## src/rtl/issp_vec_engine_if.sv

```systemverilog
// rtl/issp_vec_engine_if.sv - command/status bundle between host and ISSP vector engine
interface issp_vec_engine_if #(
  parameter int VEC_W = 22,
  parameter int DLY_W = 16
);
  logic             cmd_valid;
  logic             cmd_ready;
  logic [2:0]       cmd;
  logic [VEC_W-1:0] vec_in;
  logic [VEC_W-1:0] mask_in;
  logic [6:0]       vec_len;
  logic [DLY_W-1:0] half_dly;
  logic [DLY_W-1:0] tmo_lim;
  logic             abort;
  logic             busy;
  logic             done;
  logic             err;
  logic [VEC_W-1:0] rx_vec;

  modport master (
    output cmd_valid, cmd, vec_in, mask_in, vec_len, half_dly, tmo_lim, abort,
    input  cmd_ready, busy, done, err, rx_vec
  );

  modport slave (
    input  cmd_valid, cmd, vec_in, mask_in, vec_len, half_dly, tmo_lim, abort,
    output cmd_ready, busy, done, err, rx_vec
  );
endinterface

```

## src/rtl/issp_vec_engine.sv

```systemverilog
// rtl/issp_vec_engine.sv - ISSP vector engine: Vdd power-on sequencing, SCLK/SDATA bit cells, EXEC polling
module issp_vec_engine #(
  parameter int VEC_W     = 22,
  parameter int DLY_W     = 16,
  parameter int POR_WAIT  = 12000,
  parameter int EXEC_CLKS = 40
) (
  input  logic             osc,
  input  logic             rst_n,
  issp_vec_engine_if.slave bus,
  input  logic             sdata_in,
  output logic             sdata_out,
  output logic             sdata_oe,
  output logic             sclk_out,
  output logic             sclk_oe,
  output logic             vdd_en
);
  localparam int IW = $clog2(VEC_W);
  localparam int PW = $clog2(POR_WAIT + 2);

  localparam logic [3:0] ST_IDLE    = 4'd0;
  localparam logic [3:0] ST_VDD_ON  = 4'd1;
  localparam logic [3:0] ST_WAIT_HI = 4'd2;
  localparam logic [3:0] ST_WAIT_LO = 4'd3;
  localparam logic [3:0] ST_SHIFT   = 4'd4;
  localparam logic [3:0] ST_PRE     = 4'd5;
  localparam logic [3:0] ST_POLL    = 4'd6;
  localparam logic [3:0] ST_TRAIL   = 4'd7;
  localparam logic [3:0] ST_NOP     = 4'd8;
  localparam logic [3:0] ST_DONE    = 4'd9;

  logic [3:0]       state;
  logic [VEC_W-1:0] vec, mask, rx_vec, keep;
  logic [DLY_W-1:0] h_m1, tmo_lim_q, cnt, tmo, hm1_in;
  logic [IW-1:0]    idx, top_idx;
  logic [PW-1:0]    por_cnt;
  logic [6:0]       len_eff;
  logic             sync1, sync2, smp, err, running, lim_hit;

  always_comb begin
    len_eff = bus.vec_len;
    if (bus.vec_len == 7'd0 || bus.vec_len > 7'(VEC_W)) len_eff = 7'(VEC_W);
    hm1_in  = (bus.half_dly == '0) ? '0 : bus.half_dly - DLY_W'(1);
    top_idx = IW'(len_eff - 7'd1);
    keep    = '0;
    for (int i = 0; i < VEC_W; i++) keep[i] = (7'(i) < len_eff);
  end

  assign running       = (state != ST_IDLE) && (state != ST_DONE);
  assign lim_hit       = ({1'b0, tmo} + (DLY_W+1)'(1)) >= {1'b0, tmo_lim_q};
  assign bus.cmd_ready = (state == ST_IDLE);
  assign bus.busy      = running;
  assign bus.done      = (state == ST_DONE);
  assign bus.err       = err;
  assign bus.rx_vec    = rx_vec;

  always_ff @(posedge osc or negedge rst_n) begin
    if (!rst_n) begin
      state <= ST_IDLE;  vec <= '0;  mask <= '0;  rx_vec <= '0;
      h_m1 <= '0;  tmo_lim_q <= '0;  cnt <= '0;  tmo <= '0;  idx <= '0;  por_cnt <= '0;
      sync1 <= 1'b0;  sync2 <= 1'b0;  smp <= 1'b0;  err <= 1'b0;
      sdata_out <= 1'b0;  sdata_oe <= 1'b0;  sclk_out <= 1'b0;  sclk_oe <= 1'b0;  vdd_en <= 1'b0;
    end else begin
      sync1 <= sdata_in;
      sync2 <= sync1;
      // Abort overrides whatever transition the running state would take this cycle
      if (bus.abort && running) begin
        state <= ST_DONE;  err <= 1'b1;  sdata_oe <= 1'b0;  sclk_out <= 1'b0;
      end else begin
        case (state)
          ST_IDLE: if (bus.cmd_valid) begin
            err <= 1'b0;  vec <= bus.vec_in;  mask <= bus.mask_in;  h_m1 <= hm1_in;
            tmo_lim_q <= bus.tmo_lim;  idx <= top_idx;  tmo <= '0;  por_cnt <= '0;  cnt <= hm1_in;
            case (bus.cmd)
              3'd1: begin
                state <= ST_VDD_ON;  vdd_en <= 1'b1;  sclk_oe <= 1'b0;  sdata_oe <= 1'b0;
                sclk_out <= 1'b0;  mask <= '0;
              end
              3'd2: begin
                state <= ST_NOP;  vdd_en <= 1'b0;  sclk_oe <= 1'b0;  sdata_oe <= 1'b0;  sclk_out <= 1'b0;
              end
              3'd3: begin
                state <= ST_SHIFT;  sclk_oe <= 1'b1;  sclk_out <= 1'b1;
                sdata_out <= bus.vec_in[top_idx];  sdata_oe <= ~bus.mask_in[top_idx];
                rx_vec <= rx_vec & keep;
              end
              3'd4: begin
                state <= ST_PRE;  sdata_oe <= 1'b0;  sclk_oe <= 1'b1;  sclk_out <= 1'b1;
                tmo <= DLY_W'(EXEC_CLKS - 1);
              end
              3'd0:    state <= ST_NOP;
              default: begin state <= ST_NOP;  err <= 1'b1; end
            endcase
          end
          ST_VDD_ON:
            if (por_cnt == PW'(POR_WAIT - 1)) state <= ST_WAIT_HI;
            else por_cnt <= por_cnt + PW'(1);
          ST_WAIT_HI, ST_WAIT_LO: begin
            tmo <= tmo + DLY_W'(1);
            if (state == ST_WAIT_HI && sync2) begin
              state <= ST_WAIT_LO;
            end else if (state == ST_WAIT_LO && !sync2) begin
              state <= ST_SHIFT;  sclk_oe <= 1'b1;  sclk_out <= 1'b1;  cnt <= h_m1;
              sdata_oe <= 1'b1;  sdata_out <= vec[idx];
            end else if (tmo == tmo_lim_q) begin
              state <= ST_DONE;  err <= 1'b1;
            end
          end
          ST_SHIFT, ST_PRE, ST_POLL, ST_TRAIL: begin
            if (cnt != '0) begin
              cnt <= cnt - DLY_W'(1);
            end else if (sclk_out) begin
              // Last high cycle: capture the synchronised pin before SCLK falls
              sclk_out <= 1'b0;  cnt <= h_m1;  smp <= sync2;
              if (state == ST_SHIFT && mask[idx]) rx_vec[idx] <= sync2;
            end else begin
              cnt <= h_m1;
              case (state)
                ST_SHIFT:
                  if (idx == '0) begin
                    state <= ST_DONE;  sdata_oe <= 1'b0;
                  end else begin
                    idx <= idx - IW'(1);  sclk_out <= 1'b1;
                    sdata_out <= vec[idx - IW'(1)];  sdata_oe <= ~mask[idx - IW'(1)];
                  end
                ST_PRE: begin
                  sclk_out <= 1'b1;
                  if (tmo == '0) state <= ST_POLL;
                  else tmo <= tmo - DLY_W'(1);
                end
                ST_POLL:
                  if (!smp) begin
                    state <= ST_TRAIL;  sclk_out <= 1'b1;  sdata_oe <= 1'b1;  sdata_out <= 1'b0;
                    tmo <= DLY_W'(EXEC_CLKS - 1);
                  end else if (lim_hit) begin
                    state <= ST_DONE;  err <= 1'b1;
                  end else begin
                    tmo <= tmo + DLY_W'(1);  sclk_out <= 1'b1;
                  end
                default:
                  if (tmo == '0) begin
                    state <= ST_DONE;  sdata_oe <= 1'b0;
                  end else begin
                    tmo <= tmo - DLY_W'(1);  sclk_out <= 1'b1;
                  end
              endcase
            end
          end
          ST_NOP:  state <= ST_DONE;
          ST_DONE: begin state <= ST_IDLE;  sdata_oe <= 1'b0;  sclk_out <= 1'b0; end
          default: state <= ST_IDLE;
        endcase
      end
    end
  end
endmodule

```

## src/flat_wrapper.sv

```systemverilog
// flat-port wrapper written by rule: the top's interface ports become plain ports
module issp_vec_engine_flat 
#(
  parameter int VEC_W     = 22,
  parameter int DLY_W     = 16,
  parameter int POR_WAIT  = 12000,
  parameter int EXEC_CLKS = 40
)
  (osc, rst_n, sdata_in, sdata_out, sdata_oe, sclk_out, sclk_oe, vdd_en, bus_cmd_valid, bus_cmd, bus_vec_in, bus_mask_in, bus_vec_len, bus_half_dly, bus_tmo_lim, bus_abort, bus_cmd_ready, bus_busy, bus_done, bus_err, bus_rx_vec);
  issp_vec_engine_if #(.VEC_W(VEC_W), .DLY_W(DLY_W)) bus_i ();
  input  logic osc;
  input  logic rst_n;
  input  logic sdata_in;
  output logic sdata_out;
  output logic sdata_oe;
  output logic sclk_out;
  output logic sclk_oe;
  output logic vdd_en;
  input wire logic [$bits(bus_i.cmd_valid)-1:0] bus_cmd_valid;
  input wire logic [$bits(bus_i.cmd)-1:0] bus_cmd;
  input wire logic [$bits(bus_i.vec_in)-1:0] bus_vec_in;
  input wire logic [$bits(bus_i.mask_in)-1:0] bus_mask_in;
  input wire logic [$bits(bus_i.vec_len)-1:0] bus_vec_len;
  input wire logic [$bits(bus_i.half_dly)-1:0] bus_half_dly;
  input wire logic [$bits(bus_i.tmo_lim)-1:0] bus_tmo_lim;
  input wire logic [$bits(bus_i.abort)-1:0] bus_abort;
  output wire logic [$bits(bus_i.cmd_ready)-1:0] bus_cmd_ready;
  output wire logic [$bits(bus_i.busy)-1:0] bus_busy;
  output wire logic [$bits(bus_i.done)-1:0] bus_done;
  output wire logic [$bits(bus_i.err)-1:0] bus_err;
  output wire logic [$bits(bus_i.rx_vec)-1:0] bus_rx_vec;
  assign bus_i.cmd_valid = bus_cmd_valid;
  assign bus_i.cmd = bus_cmd;
  assign bus_i.vec_in = bus_vec_in;
  assign bus_i.mask_in = bus_mask_in;
  assign bus_i.vec_len = bus_vec_len;
  assign bus_i.half_dly = bus_half_dly;
  assign bus_i.tmo_lim = bus_tmo_lim;
  assign bus_i.abort = bus_abort;
  assign bus_cmd_ready = bus_i.cmd_ready;
  assign bus_busy = bus_i.busy;
  assign bus_done = bus_i.done;
  assign bus_err = bus_i.err;
  assign bus_rx_vec = bus_i.rx_vec;
  issp_vec_engine #(.VEC_W(VEC_W), .DLY_W(DLY_W), .POR_WAIT(POR_WAIT), .EXEC_CLKS(EXEC_CLKS)) u_core (.osc(osc), .rst_n(rst_n), .bus(bus_i), .sdata_in(sdata_in), .sdata_out(sdata_out), .sdata_oe(sdata_oe), .sclk_out(sclk_out), .sclk_oe(sclk_oe), .vdd_en(vdd_en));
endmodule
```

## config.mk

```make
export PLATFORM = asap7
export DESIGN_NAME = issp_vec_engine_flat
export DESIGN_NICKNAME = d
export VERILOG_FILES = /design/src/rtl/issp_vec_engine_if.sv /design/src/rtl/issp_vec_engine.sv /design/src/flat_wrapper.sv
export SDC_FILE = /design/constraint.sdc
export NUM_CORES = 1
export LEC_CHECK = 0
export ABC_AREA = 1
export BUFFER_PORTS_ARGS = -buffer_cell BUFx2_ASAP7_75t_R
export CORE_AREA = 1.5 1.5 34.6 26.6
export CORNER = BC
export CTS_CLUSTER_DIAMETER = 25
export DETAILED_ROUTE_END_ITERATION = 8
export DIE_AREA = 0 0 36.1 28.1
export PLACE_DENSITY_LB_ADDON = 0.08
export REMOVE_ABC_BUFFERS = 1
export SYNTH_ARGS = -nofsm -noshare
export SYNTH_HDL_FRONTEND = slang
export SYNTH_SLANG_ARGS = --single-unit
```

## constraint.sdc

```tcl
# times in ps, capacitances in fF
create_clock -name osc -period 670 [get_ports osc]
set_clock_uncertainty 15 [all_clocks]
set_input_delay 67 -clock osc [delete_from_list [all_inputs] [get_ports osc]]
set_output_delay 67 -clock osc [all_outputs]
set_load 1 [all_outputs]
```

==> summary.md <==
| Metric | Value |
|---|---|
| Most used cell, CP | INVx1 |
| Clk sinks | about 160 |
| Hold Path Class | in2async |
| Starting Density | between 20 and 25% |
| Period utilization | 67.4% |
| Critical Path AT | 484 ps |
| GRT Overall Usage | approximately 7.1% |
| Peak Freq | between 2000 and 2500 MHz |
| Post-synth cell types | 41 |
| Root Driver | BUFx8 |
| Layout cell share with drive strength beyond 1 | a little over a fifth |
| Largest net degree at the start of global routing | 93 |
| Max stage delay cell, worst path | AO21x1 |
| Simple-gate share of the synthesized area | 30.0% |
| Die width | roughly 36 um |
| First-pass GRT wire length | 8770 um |
| DRT Pass-1 Iters | 6 |
| Sequential-to-total area share from yosys stat | between 30% and 40% |
| Yosys reg bits | ~160 |
| Pwr per Cell Area | between 10000 and 15000 nW/um^2 |
| Capturing point of the worst reg2reg path | u_core.cnt[1] |
| Post-synth ARST share | 100% |
| RSZ-0062 raised after global routing | false |
| CTS tree | done |
| Post-DP HPWL | between 4000 and 5000 um |
| Top Ports | around 120 |
| Register area | a little over 60 sq um |
| Reg2reg start | u_core.state[3] |
| Syn Inst Count | ~1.7k |
| Worst-path cell chain | INVx1 > AO21x1 > INVx1 > OA21x2 > AND2x2 > INVx1 > AO21x1 > AOI21x1 > AOI21x1 |
| Core area | a little over 800 sq um |
| Area taken by multi-input logic gates | approximately 120 sq um |
| Clk slew on worst S/H paths | 11 ps |
| Outcome | completed |
| Number of max-cap violations | 0 |
| CP Class | reg2reg |
| Vias after detailed routing | ~16k |
| Worst-path fanout max | 18 |
| 1st-iter DRT viols | 262 |
| # DRC | 0 |
| Final count of hold timing violations | 0 |
| CP Capture Type | flop |
| Syn Area/Cell | approximately 0.12 sq um |
| Setup Fix Bufs, Post-CTS | 0 |
| FP Rows | 92 |
| Die height | ~28 um |
| Warnings, synthesis | 1 |
| Vias in the first global route | around 14k |
| Slew Limit Fails | 0 |
| Top FF cell, synth | DFFASRHQNx1 |
| Clk Latency, worst-skew pair | roughly 66 ps |
| Worst-margin pin slew | between 200 and 300 ps |
| DR vias/cell | around 7.2 |
| Final nets | about 2.0k |
| Final wirelength | about 6000 um |
| Adder-cell area share of the yosys netlist | less than 1% |
| Syn Std Cell Area | 204 sq um |
| Critical path launch point type | flop |
| Synthesis-to-layout area growth | 13.5% |
| Headroom to the max-slew limit | 9.66% |
| Grt ovf | 0 |
| Cells on worst reg2reg path | 9 |
| Final WS setup | 218 ps |
| Die area | between 1000 and 1500 sq um |
| Min Tclk post-route | 452 ps |
| Maximum vdd ir drop | between 3000 and 4000 uV |
| Post-route ant nets | 0 |
| XOR/XNOR Fraction of Synth Area | 4.57% |
| Compound-Gate Fraction of Synth Area | roughly a quarter |
| Wire per inst | between 2 and 3 um |
| WHS | approximately 4.7 ps |
| Post_cts resized | 0 |
| Number of fill cells | between 3k and 4k |
| Leak Pwr | around 120 nW |
| Worst R2R Setup Slack | 218 ps |
| Worst slack, placed | 223 ps |
| Diode count | 0 |
| Final GP Congestion | between 0.5 and 0.6 |
| IO Port Bufs | between 100 and 150 |
| Largest family of logic cells by synthesized area | simple AND/OR/NAND/NOR gates |
| Num CTS Buffers | 17 |
| Worst endpoint required time | 702 ps |
| Clock Path Buffers | 2 |
| H-tree levels | 4 |
| Final setup fails | 0 |
| Slowest stage delay, CP | a little under 80 ps |
[flip-flops by register name, summed over array words and instances (netlist names)]
signal / flops
u_core.sdata_oe: 1
u_core.bus.rx_vec: 22
u_core.bus.err: 1
u_core.h_m1: 16
u_core.smp: 1
u_core.sync1: 1
u_core.tmo: 16
u_core.sdata_out: 1
u_core.vdd_en: 1
u_core.idx: 5
u_core.vec: 22
u_core.mask: 22
u_core.sclk_out: 1
u_core.sclk_oe: 1
u_core.cnt: 16
u_core.tmo_lim_q: 16
u_core.state: 4
u_core.por_cnt: 14
u_core.sync2: 1
[per-layer routing]
metal / vias up / wire length, um / GRT usage [%]
M2: 9124 / 2990 / 19.2
M6: 0 / 0 / 0
M1: 5831 / - / -
M3: 562 / 2570 / 12.4
M4: 119 / 291 / 1.84
M7: - / 0 / 0
M5: 0 / 154 / 1.48
[metrics by stage]
stage	instance area (sq um)	std cells	total power, mW	util [%]	setup TNS, ps
finish	231	2168	2.99	28.2	0
detailed placement	220	2093	2.56	26.8	0
global route	231	2168	3.13	28.2	0
CTS	231	2168	3.01	28.2	0
floorplan	204	1734	2.29	-	-7.54
global placement	220	2092	2.55	26.8	0
[placed cells by master (no fill, tap or decap), drive strengths merged, types with 4 or more instances in the layout]
cell type / instances
INV: 269
NOR2: 194
BUF: 191
DFFASRHQN: 162
TIEHI: 162
NAND2: 153
AO21: 148
AOI21: 117
OAI21: 93
AND3: 80
AND2: 60
NAND3: 53
OA21: 50
XOR2: 47
AO22: 35
NOR3: 31
AO32: 25
XNOR2: 11
OR4: 10
AO221: 10
AND4: 7
OA211: 7
CKINVDC: 4
[worst max-delay path, delay by kind of cell (launching register included)]
family / cells / cell delay, ps
compound gates: 5 / 153
buf+inv: 3 / 143
flops: 1 / 71
simple gates: 1 / 35
[cell usage after synthesis, types with 2 or more instances]
master | number | area (sq um)
INVx1 | 257 | 11.2
NOR2x1 | 176 | 15.4
DFFASRHQNx1 | 162 | 61.4
AO21x1 | 148 | 12.9
NAND2x1 | 144 | 12.6
AOI21x1 | 117 | 13.6
OAI21x1 | 93 | 10.8
AND3x1 | 80 | 7.00
BUFx2 | 70 | 5.10
AND2x2 | 60 | 5.25
OA21x2 | 50 | 5.10
NAND3x1 | 49 | 7.86
XOR2x2 | 47 | 7.54
AO22x1 | 35 | 4.59
NOR3x1 | 30 | 4.81
AO32x1 | 25 | 2.92
NOR2x2 | 18 | 2.62
XNOR2x2 | 11 | 1.76
AO221x1 | 10 | 1.46
OR4x1 | 10 | 1.02
BUFx3 | 9 | 0.787
NAND2x2 | 9 | 1.31
AND4x1 | 7 | 0.714
OA211x2 | 7 | 0.816
NAND3x2 | 4 | 1.17
AND5x1 | 3 | 0.350
INVx2 | 3 | 0.175
OR2x2 | 3 | 0.262
OR3x1 | 3 | 0.262
AOI22x1 | 2 | 0.292
BUFx4f | 2 | 0.233
BUFx6f | 2 | 0.292
OAI22x1 | 2 | 0.292
OR5x1 | 2 | 0.233
[worst max path at each step]
stage | endpoint | cells past startpoint | slack, ps | from
after floorplan | u_core.por_cnt[4] | 4 | -8 | u_core.state[3]
after global placement | u_core.cnt[4] | 9 | 228 | u_core.state[3]
after detailed placement | u_core.cnt[2] | 9 | 223 | u_core.state[3]
after CTS | u_core.cnt[1] | 9 | 219 | u_core.state[3]
after global routing | u_core.cnt[5] | 9 | 199 | u_core.state[3]
final | u_core.cnt[1] | 9 | 218 | u_core.state[3]
[power by group]
group	total, mW	switching, mW	leakage (nW)	internal [mW]
clock network	0.438	0.187	6.50	0.251
logic	1.82	1.06	96.3	0.757
registers	0.734	0.170	18.4	0.564
[final cells by class]
cell class | instances | area share [%]
clock buffer | 19 | 2.40
clock inverter | 12 | 0.877
inverter | 261 | 5.00
multi-input combinational | 1149 | 53.6
sequential | 162 | 26.6
tap | 231 | 2.91
tie | 162 | 3.07
timing repair buffer | 172 | 5.53
[what timing repair did]
action / in CTS / in global routing
hold buffers: 44 / 0
hold endpoints to repair: 43 / 0
setup endpoints to repair: 0 / 0
[cells by family after synthesis]
| family | count (synthesis) |
|---|---|
| compound gates | 491 |
| flops | 162 |
| xor+xnor | 58 |
| buf+inv | 345 |
| fa+ha+maj | 1 |
| simple gates | 599 |
| other cells | 1 |
Note: power is estimated with default switching activity, not from simulation.
